==> config.mk <==
export PLATFORM = asap7
export DESIGN_NAME = rf_2p_fifo_ctrl_flat
export DESIGN_NICKNAME = d
export VERILOG_FILES = /design/src/rtl/rf_2p_fifo_ctrl_if.sv /design/src/rtl/rf_2p_fifo_ctrl.sv /design/src/flat_wrapper.sv
export SDC_FILE = /design/constraint.sdc
export NUM_CORES = 1
export LEC_CHECK = 0
export BUFFER_PORTS_ARGS = -buffer_cell BUFx2_ASAP7_75t_R
export CAP_MARGIN = 0
export CORE_ASPECT_RATIO = 1.5
export CORE_MARGIN = 1
export CORE_UTILIZATION = 35
export CORNER = WC
export CTS_CLUSTER_SIZE = 30
export DETAILED_ROUTE_END_ITERATION = 10
export PLACE_DENSITY = 0.65
export SETUP_SLACK_MARGIN = 20.0
export SYNTH_ARGS = -nofsm -noshare
export SYNTH_HDL_FRONTEND = slang
export SYNTH_SLANG_ARGS = --single-unit
==> constraint.sdc <==
# times in ps, capacitances in fF
create_clock -name i_clk -period 1020 [get_ports i_clk]
set_input_delay 255 -clock i_clk [delete_from_list [all_inputs] [get_ports i_clk]]
set_output_delay 255 -clock i_clk [all_outputs]
set_load 0.5 [all_outputs]
==> src/rtl/rf_2p_fifo_ctrl_if.sv <==
`default_nettype none
// ------------------------------------------------------------------------
// rf_2p_fifo_ctrl_if : stream, flush, status and RF-port bundle.  Rev 1.0
// ------------------------------------------------------------------------
interface rf_2p_fifo_ctrl_if #(
  parameter int DWD  = 16,
  parameter int SIZE = 1,
  parameter int AWD  = 4,
  parameter int CWD  = 4
);
  logic                     i_clear;
  logic                     i_dval;
  logic                     o_drdy;
  logic [SIZE-1:0][DWD-1:0] i_data;
  logic                     o_dval;
  logic                     i_drdy;
  logic [SIZE-1:0][DWD-1:0] o_data;
  logic [CWD-1:0]           o_count;
  logic                     o_rf_read;
  logic                     o_rf_write;
  logic [AWD-1:0]           o_rf_raddr;
  logic [AWD-1:0]           o_rf_waddr;
  logic [SIZE-1:0][DWD-1:0] o_rf_wdata;
  logic [SIZE-1:0][DWD-1:0] i_rf_rdata;

  modport slave (
    input  i_clear, i_dval, i_data, i_drdy, i_rf_rdata,
    output o_drdy, o_dval, o_data, o_count,
           o_rf_read, o_rf_write, o_rf_raddr, o_rf_waddr, o_rf_wdata
  );

  modport master (
    output i_clear, i_dval, i_data, i_drdy, i_rf_rdata,
    input  o_drdy, o_dval, o_data, o_count,
           o_rf_read, o_rf_write, o_rf_raddr, o_rf_waddr, o_rf_wdata
  );
endinterface
`default_nettype wire

==> src/rtl/rf_2p_fifo_ctrl.sv <==
`default_nettype none
// ------------------------------------------------------------------------
// rf_2p_fifo_ctrl : valid/ready FIFO over an RF_2P macro, 2-entry read skid.  Rev 1.0
// ------------------------------------------------------------------------
module rf_2p_fifo_ctrl #(
  parameter int WORDWD = 12,
  parameter int DWD    = 16,
  parameter int AWD    = $clog2(WORDWD),
  parameter int SIZE   = 1,
  parameter int CWD    = $clog2(WORDWD + 3)
) (
  input  logic                   i_clk,
  input  logic                   i_rst,
  rf_2p_fifo_ctrl_if.slave       bus
);
  typedef logic [SIZE-1:0][DWD-1:0] word_t;

  localparam logic [AWD-1:0] c_last_addr = AWD'(WORDWD - 1);
  localparam logic [CWD-1:0] c_full      = CWD'(WORDWD);

  logic [AWD-1:0] wptr_q, wptr_d;
  logic [AWD-1:0] rptr_q, rptr_d;
  logic [CWD-1:0] rf_cnt_q, rf_cnt_d;
  logic           inflight_q, inflight_d;
  logic [1:0]     skid_cnt_q, skid_cnt_d;
  word_t          skid0_q, skid0_d;
  word_t          skid1_q, skid1_d;

  logic           w_drdy;
  logic           w_dval;
  logic           w_push;
  logic           w_pop;
  logic           w_write;
  logic           w_read;
  logic [2:0]     w_buf_after;
  word_t          w_head;

  // The word arriving from the RF is visible in its arrival cycle, which keeps latency at 2.
  assign w_drdy      = (rf_cnt_q != c_full);
  assign w_dval      = (skid_cnt_q != 2'd0) | inflight_q;
  assign w_head      = (skid_cnt_q != 2'd0) ? skid0_q : (inflight_q ? bus.i_rf_rdata : '0);
  assign w_push      = bus.i_dval & w_drdy;
  assign w_pop       = w_dval & bus.i_drdy;
  assign w_write     = w_push & ~bus.i_clear & ~i_rst;
  assign w_buf_after = {1'b0, skid_cnt_q} + {2'b00, inflight_q} - {2'b00, w_pop};
  assign w_read      = (rf_cnt_q != '0) & (w_buf_after < 3'd2) & ~bus.i_clear & ~i_rst;

  always_comb begin
    wptr_d     = wptr_q;
    rptr_d     = rptr_q;
    rf_cnt_d   = rf_cnt_q;
    inflight_d = w_read;
    skid_cnt_d = skid_cnt_q;
    skid0_d    = skid0_q;
    skid1_d    = skid1_q;
    if (bus.i_clear) begin
      wptr_d     = '0;
      rptr_d     = '0;
      rf_cnt_d   = '0;
      inflight_d = 1'b0;
      skid_cnt_d = 2'd0;
    end else begin
      if (w_write) begin
        wptr_d = (wptr_q == c_last_addr) ? '0 : wptr_q + AWD'(1);
      end
      if (w_read) begin
        rptr_d = (rptr_q == c_last_addr) ? '0 : rptr_q + AWD'(1);
      end
      rf_cnt_d   = rf_cnt_q + CWD'(w_write) - CWD'(w_read);
      skid_cnt_d = w_buf_after[1:0];
      if (skid_cnt_q == 2'd0) begin
        if (inflight_q) begin
          skid0_d = bus.i_rf_rdata;
        end
      end else begin
        if (w_pop) begin
          skid0_d = skid1_q;
        end
        // Arriving data lands behind whatever survives the pop.
        if (inflight_q) begin
          if (w_pop && (skid_cnt_q == 2'd1)) begin
            skid0_d = bus.i_rf_rdata;
          end else begin
            skid1_d = bus.i_rf_rdata;
          end
        end
      end
    end
  end

  always_ff @(posedge i_clk or posedge i_rst) begin
    if (i_rst) begin
      wptr_q     <= '0;
      rptr_q     <= '0;
      rf_cnt_q   <= '0;
      inflight_q <= 1'b0;
      skid_cnt_q <= 2'd0;
      skid0_q    <= '0;
      skid1_q    <= '0;
    end else begin
      wptr_q     <= wptr_d;
      rptr_q     <= rptr_d;
      rf_cnt_q   <= rf_cnt_d;
      inflight_q <= inflight_d;
      skid_cnt_q <= skid_cnt_d;
      skid0_q    <= skid0_d;
      skid1_q    <= skid1_d;
    end
  end

  assign bus.o_drdy     = w_drdy;
  assign bus.o_dval     = w_dval;
  assign bus.o_data     = w_head;
  assign bus.o_count    = rf_cnt_q + CWD'(inflight_q) + CWD'(skid_cnt_q);
  assign bus.o_rf_read  = w_read;
  assign bus.o_rf_write = w_write;
  assign bus.o_rf_raddr = rptr_q;
  assign bus.o_rf_waddr = wptr_q;
  assign bus.o_rf_wdata = bus.i_data;
endmodule
`default_nettype wire
==> src/flat_wrapper.sv <==
// flat-port wrapper written by rule: the top's interface ports become plain ports
module rf_2p_fifo_ctrl_flat 
#(
  parameter int WORDWD = 12,
  parameter int DWD    = 16,
  parameter int AWD    = $clog2(WORDWD),
  parameter int SIZE   = 1,
  parameter int CWD    = $clog2(WORDWD + 3)
)
  (i_clk, i_rst, bus_i_clear, bus_i_dval, bus_i_data, bus_i_drdy, bus_i_rf_rdata, bus_o_drdy, bus_o_dval, bus_o_data, bus_o_count, bus_o_rf_read, bus_o_rf_write, bus_o_rf_raddr, bus_o_rf_waddr, bus_o_rf_wdata);
  rf_2p_fifo_ctrl_if #(.DWD(DWD), .SIZE(SIZE), .AWD(AWD), .CWD(CWD)) bus_i ();
  input  logic i_clk;
  input  logic i_rst;
  input wire logic [$bits(bus_i.i_clear)-1:0] bus_i_clear;
  input wire logic [$bits(bus_i.i_dval)-1:0] bus_i_dval;
  input wire logic [$bits(bus_i.i_data)-1:0] bus_i_data;
  input wire logic [$bits(bus_i.i_drdy)-1:0] bus_i_drdy;
  input wire logic [$bits(bus_i.i_rf_rdata)-1:0] bus_i_rf_rdata;
  output wire logic [$bits(bus_i.o_drdy)-1:0] bus_o_drdy;
  output wire logic [$bits(bus_i.o_dval)-1:0] bus_o_dval;
  output wire logic [$bits(bus_i.o_data)-1:0] bus_o_data;
  output wire logic [$bits(bus_i.o_count)-1:0] bus_o_count;
  output wire logic [$bits(bus_i.o_rf_read)-1:0] bus_o_rf_read;
  output wire logic [$bits(bus_i.o_rf_write)-1:0] bus_o_rf_write;
  output wire logic [$bits(bus_i.o_rf_raddr)-1:0] bus_o_rf_raddr;
  output wire logic [$bits(bus_i.o_rf_waddr)-1:0] bus_o_rf_waddr;
  output wire logic [$bits(bus_i.o_rf_wdata)-1:0] bus_o_rf_wdata;
  assign bus_i.i_clear = bus_i_clear;
  assign bus_i.i_dval = bus_i_dval;
  assign bus_i.i_data = bus_i_data;
  assign bus_i.i_drdy = bus_i_drdy;
  assign bus_i.i_rf_rdata = bus_i_rf_rdata;
  assign bus_o_drdy = bus_i.o_drdy;
  assign bus_o_dval = bus_i.o_dval;
  assign bus_o_data = bus_i.o_data;
  assign bus_o_count = bus_i.o_count;
  assign bus_o_rf_read = bus_i.o_rf_read;
  assign bus_o_rf_write = bus_i.o_rf_write;
  assign bus_o_rf_raddr = bus_i.o_rf_raddr;
  assign bus_o_rf_waddr = bus_i.o_rf_waddr;
  assign bus_o_rf_wdata = bus_i.o_rf_wdata;
  rf_2p_fifo_ctrl #(.WORDWD(WORDWD), .DWD(DWD), .AWD(AWD), .SIZE(SIZE), .CWD(CWD)) u_core (.i_clk(i_clk), .i_rst(i_rst), .bus(bus_i));
endmodule
## Word level (Yosys, flattened, before mapping)

Index checks and enable logic that the tools add are counted.

| cells by class | value |
|---|---|
| bitwise operators | 12 |
| $add $sub $neg | 8 |
| $lt $le $gt $ge | 1 |
| mux-type cells | 16 |
| reduce and logical (&&, ||, !) cells | 8 |
| equality and inequality tests | 5 |

Operator list:

| kind | number |
|---|---|
| $mux 16 | 7 |
| $mux 4 | 7 |
| $add 4x1->4 | 2 |
| $add 4x1->4 const B | 2 |
| $eq 4x4->1 const B | 2 |
| $and 1x1->1 | 7 |
| $reduce_bool 2->1 | 3 |
| $add 4x2->4 | 1 |
| $ne 4x4->1 const B | 1 |
| $not 1->1 | 4 |
| $reduce_and 4->1 | 1 |
| $reduce_bool 4->1 | 1 |
| $sub 4x1->4 | 1 |
| $add 2x1->3 | 1 |
| $lt 3x2->1 const B | 1 |
| $sub 3x1->3 | 1 |
| $eq 2x1->1 const B | 1 |
| $logic_not 2->1 | 1 |
| $mux 2 | 1 |
| $ne 2x1->1 const B | 1 |
| $reduce_and 2->1 | 1 |
| $logic_and 1x1->1 | 1 |
| $mux 1 | 1 |
| $or 1x1->1 | 1 |

| storage, ports and cells | value |
|---|---|
| word-level logic and storage cells | 57 |
| register bits | 47 |
| output and inout port bits | 48 |
| bits of input ports | 37 |

## Longest topological paths before layout

| depth | value |
|---|---|
| depth after elaboration | 10 |
| mapped depth | 10 |
| gate-level depth less buffers | 9 |

## Worst setup path before layout

No wires, ideal clock.

| timing | value |
|---|---|
| path kind | flip-flop to output port |
| from | register u_core.inflight_q |
| to | output port bus_o_count[3] |
| required time | 765.0 ps |
| cell stages (with the launch flop) | 9 |
| arrival | 415.6 ps |
| path buffers | 2 |
| slack | 349.4 ps |
| cell sequence | DFFASRHQNx1 -> INVx2 -> BUFx3 -> BUFx2 -> FAx1 -> INVx1 -> FAx1 -> NOR2x1 -> XNOR2x2 |

| between the ends | value |
|---|---|
| word-level cells in the longest chain between the ends | 2 |

RTL lines:

| what | RTL line | text |
|---|---|---|
| start: declaration | rf_2p_fifo_ctrl.sv:24 | `logic inflight_q, inflight_d;` |
| start signal: assignment | rf_2p_fifo_ctrl.sv:104 | `inflight_q <= inflight_d;` |
| $add 4x1->4 | rf_2p_fifo_ctrl.sv:114 | `assign bus.o_count = rf_cnt_q + CWD'(inflight_q) + CWD'(skid_cnt_q);` |
| $add 4x2->4 | rf_2p_fifo_ctrl.sv:114 |  |
| end: declaration | flat_wrapper.sv:22 | `output wire logic [$bits(bus_i.o_count)-1:0] bus_o_count;` |

Every way passes these cells.

## Final worst setup path

Ends and elaborated chain as after synthesis.

==> impl_metrics.prom <==
# TYPE chip_impl_metric gauge
chip_impl_metric{name="yosys_register_bits",unit=""} 47
chip_impl_metric{name="hold-worst-slack",unit="ps"} 102
chip_impl_metric{name="yosys.cell_types.count",unit=""} 36
chip_impl_info{name="prevailing_post_synth_register_cell",value="DFFASRHQNx1"} 1
chip_impl_metric{name="cts_num_sinks",unit=""} 47
chip_impl_metric{name="final_setup_tns",unit="ps"} 0
chip_impl_info{name="start_kind",value="register"} 1
chip_impl_info{name="critical-path-slowest-cell",value="DFFASRHQNx1"} 1
chip_impl_metric{name="fp.dieH",unit="µm"} 16.0
chip_impl_metric{name="syn2layout_area_growth",unit="%"} 14.7
chip_impl_metric{name="post-dp-hpwl",unit="µm"} 636
chip_impl_info{name="rsz0062_at_grt",value="false"} 1
chip_impl_info{name="result_of_the_run",value="finished, final reports clean"} 1
chip_impl_metric{name="critical_path.max_stage_delay",unit="ps"} 135
chip_impl_metric{name="initialDrtViolationCount",unit=""} 54
chip_impl_metric{name="worst-slew-pin-transition",unit="ps"} 233
chip_impl_metric{name="grt_pass1_vias",unit=""} 3010
chip_impl_metric{name="clock_tree.htree_level_count",unit=""} 2
chip_impl_metric{name="placed_cells_incl_taps",unit=""} 508
chip_impl_metric{name="timing.critical_path.arrival",unit="ps"} 548
chip_impl_metric{name="fmaxAchievable",unit="GHz"} 1.25
chip_impl_metric{name="setup_violations",unit=""} 0
chip_impl_metric{name="area_share_of_the_leading_cell_type_in_the_synthesized_netlist",unit=""} 0.389
chip_impl_metric{name="drt_antenna_net_count",unit=""} 0
chip_impl_metric{name="syn-cell-area",unit="µm²"} 45.9
chip_impl_metric{name="power-per-cell-area",unit="mW/mm²"} 3220
chip_impl_metric{name="cts-resized-gates",unit=""} 0
chip_impl_metric{name="grt_pass1_wl",unit="µm"} 1430
chip_impl_info{name="tritoncts",value="built"} 1
chip_impl_metric{name="initial_standard_cell_utilization_of_the_core",unit=""} 0.359
chip_impl_metric{name="crit_path_buf_inv_count",unit=""} 3
chip_impl_metric{name="cp.required",unit="ps"} 765
chip_impl_info{name="yosysMostFrequentCell",value="AND3x1"} 1
chip_impl_metric{name="total_clock_buffers_created_by_cts",unit=""} 5
chip_impl_metric{name="placement.setup.worst_slack",unit="ps"} 242
chip_impl_metric{name="gp_congestion",unit=""} 0.546
chip_impl_metric{name="leakage",unit="nW"} 520
chip_impl_metric{name="placement.io_buffers",unit=""} 52
chip_impl_metric{name="ys_warnings",unit=""} 1
chip_impl_info{name="crit_chain",value="INVx2 > FAx1 > INVx1 > FAx1 > NOR2x1 > XNOR2x2 > BUFx2"} 1
chip_impl_metric{name="fp.dieW",unit="µm"} 11.3
chip_impl_metric{name="grtUsageTotal",unit=""} 0.0614
chip_impl_info{name="critPathTopFamily",value="buffers and inverters"} 1
chip_impl_metric{name="core",unit="µm²"} 128
chip_impl_metric{name="hold_buffers",unit=""} 0
chip_impl_metric{name="totalWireLength",unit="µm"} 895
chip_impl_info{name="worst_path_most_repeated_cell",value="FAx1"} 1
chip_impl_metric{name="wl_cell",unit="µm"} 1.73
chip_impl_info{name="root_buffer",value="BUFx4"} 1
chip_impl_metric{name="clkTransAtPathRegs",unit="ps"} 38
chip_impl_metric{name="timing.final.crit_share",unit=""} 0.787
chip_impl_metric{name="synth_sequential_area_ratio",unit=""} 0.389
chip_impl_metric{name="cts_setup_buffers",unit=""} 0
chip_impl_metric{name="vdd_ir_drop_max",unit="mV"} 0.813
chip_impl_metric{name="timing_hold_violations_final",unit=""} 0
chip_impl_info{name="timing.critical_path.to_type",value="primary output"} 1
chip_impl_metric{name="globalRoute.totalOverflow",unit=""} 0
chip_impl_metric{name="final_layout_size_suffix_gt1_frac",unit=""} 0.324
chip_impl_metric{name="via_count",unit=""} 3107
chip_impl_metric{name="die_area",unit="µm²"} 182
chip_impl_metric{name="post_synth_inst_count",unit=""} 342
chip_impl_metric{name="max-clock-path-buffers",unit=""} 2
chip_impl_metric{name="row_count",unit=""} 51
chip_impl_metric{name="post-route-min-period",unit="ps"} 803
chip_impl_metric{name="ant_diodes",unit=""} 0
chip_impl_metric{name="vias_per_cell",unit=""} 6.02
chip_impl_info{name="min-delay-path-class",value="register to register"} 1
chip_impl_metric{name="maximum_number_of_pins_on_one_net_before_global_route_repair",unit=""} 34
chip_impl_metric{name="worst_clock_skew",unit="ps"} 5.48
chip_impl_metric{name="final-instance-count-excl-fill",unit=""} 516
chip_impl_metric{name="num-fill-cells",unit=""} 666
chip_impl_metric{name="max_cap_viol_count",unit=""} 0
chip_impl_metric{name="drcViolationCount",unit=""} 0
chip_impl_metric{name="final_max_slew_viol_count",unit=""} 0
chip_impl_info{name="yosysTopAreaCell",value="DFFASRHQNx1"} 1
chip_impl_metric{name="clkLatencyLatePin",unit="ps"} 83
chip_impl_info{name="post_synth_most_frequent_cells",value="AND3x1, INVx1, DFFASRHQNx1, NAND2x1, BUFx2"} 1
chip_impl_metric{name="path_max_fanout",unit=""} 20
chip_impl_metric{name="drtPass1Iterations",unit=""} 4
chip_impl_metric{name="layout.nets",unit=""} 453
chip_impl_metric{name="slew-limit-headroom",unit=""} 0.272
chip_impl_metric{name="syn-mean-instance-area",unit="µm²"} 0.134
chip_impl_info{name="ys_top_cells_by_area",value="DFFASRHQNx1, AND3x1, OA31x2"} 1
chip_impl_metric{name="synth-async-reset-ratio",unit=""} 1.00
chip_impl_metric{name="worst_slack",unit="ps"} 217
chip_impl_metric{name="count_of_pins_on_the_block_boundary",unit=""} 85
chip_impl_info{name="critical_path_class",value="register to primary output"} 1
-- layout by cell type (no fill, tap or decap), types with 2 or more instances in the layout --
cell         instances
AND3x1              54
OAI21x1              2
INVx2                5
AND2x4               2
AND2x2               4
AO21x1              20
BUFx4                5
TIEHIx1             47
OA31x2              16
DFFASRHQNx1         47
OR3x1                6
BUFx8                2
NAND2x2              2
OA21x2              20
FAx1                 3
NAND2x1             36
XNOR2x2              3
BUFx2               57
AO21x2               5
NOR2x1               9
INVx1               48
AOI21x1              5
XOR2x2               2
NAND3x2              2
-- registers in the layout, summed over array words and instances (netlist names) --
name,count
u_core.bus.o_rf_raddr,4
u_core.skid1_q,16
u_core.skid0_q,16
u_core.bus.o_rf_waddr,4
u_core.inflight_q,1
u_core.skid_cnt_q,2
u_core.rf_cnt_q,4
-- tightest hold or removal path, stage by stage (launching register included) --
cell	delay, ps
DFFASRHQNx1	89
NAND2x1	16
OA21x2	24
-- power breakdown --
| group | leakage (nW) | total (W) | internal (W) | switching [W] |
|---|---|---|---|---|
| clock network | 15.8 | 0.0000260 | 0.0000128 | 0.0000132 |
| registers | 116 | 0.0000706 | 0.0000583 | 0.0000121 |
| logic | 389 | 0.0000725 | 0.0000412 | 0.0000310 |
| total | 520 | 0.000169 | 0.000112 | 0.0000562 |
-- stage by stage --
step | util | cell area [µm²] | total power (W)
after floorplan | - | 47.9 | 0.000134
after global placement | 0.404 | 51.7 | 0.000144
after detailed placement | 0.404 | 51.7 | 0.000144
after CTS | 0.411 | 52.6 | 0.000170
after global routing | 0.411 | 52.6 | 0.000176
final | 0.411 | 52.6 | 0.000169
-- worst paths after layout --
path	startpoint	endpoint	slack (ps)	cells past startpoint
setup reg to reg	u_core.skid_cnt_q[1]	u_core.skid0_q[0]	384	6
min in group asynchronous	i_rst	u_core.bus.o_rf_waddr[0]	190	2
hold reg to reg	u_core.skid1_q[3]	u_core.skid1_q[3]	102	2
setup / recovery	u_core.inflight_q	bus_o_count[3]	217	7
hold / removal	u_core.skid1_q[3]	u_core.skid1_q[3]	102	2
max in group asynchronous	i_rst	u_core.bus.o_rf_raddr[0]	645	3
-- kinds of logic (layout without fill, tap and decap cells) --
family | after synthesis | count (layout) | share of synthesized area
and+or+nand+nor | 123 | 123 | 0.255
buffers and inverters | 92 | 118 | 0.126
AOI/OAI and AO/OA | 70 | 70 | 0.195
DFF | 47 | 47 | 0.389
xor gates and xnor gates | 6 | 6 | 0.0213
adders and majority gates | 3 | 3 | 0.0134
other | 1 | 47 | 0.000954
-- layer usage --
layer / share of wire / vias up / GRT usage / wire, µm
M2: 0.34 / 1703 / 0.124 / 308
M7: 0 / - / 0 / 0
M3: 0.52 / 160 / 0.130 / 463
M5: 0.054 / 8 / 0.0247 / 48
M4: 0.082 / 58 / 0.0195 / 73
M1: - / 1178 / - / -
M6: 0.0011 / 0 / 0.00147 / 1
-- layout make-up --
type,count,area (µm²),share of cell area
sequential,47,17.8,0.339
tie,47,2.06,0.0391
multi-input combinational,202,22.2,0.423
clock buffer,8,0.933,0.0177
timing repair buffer,56,4.08,0.0776
inverter,54,2.48,0.0471
tap,102,2.97,0.0566
(Power assumes the default switching activity.)
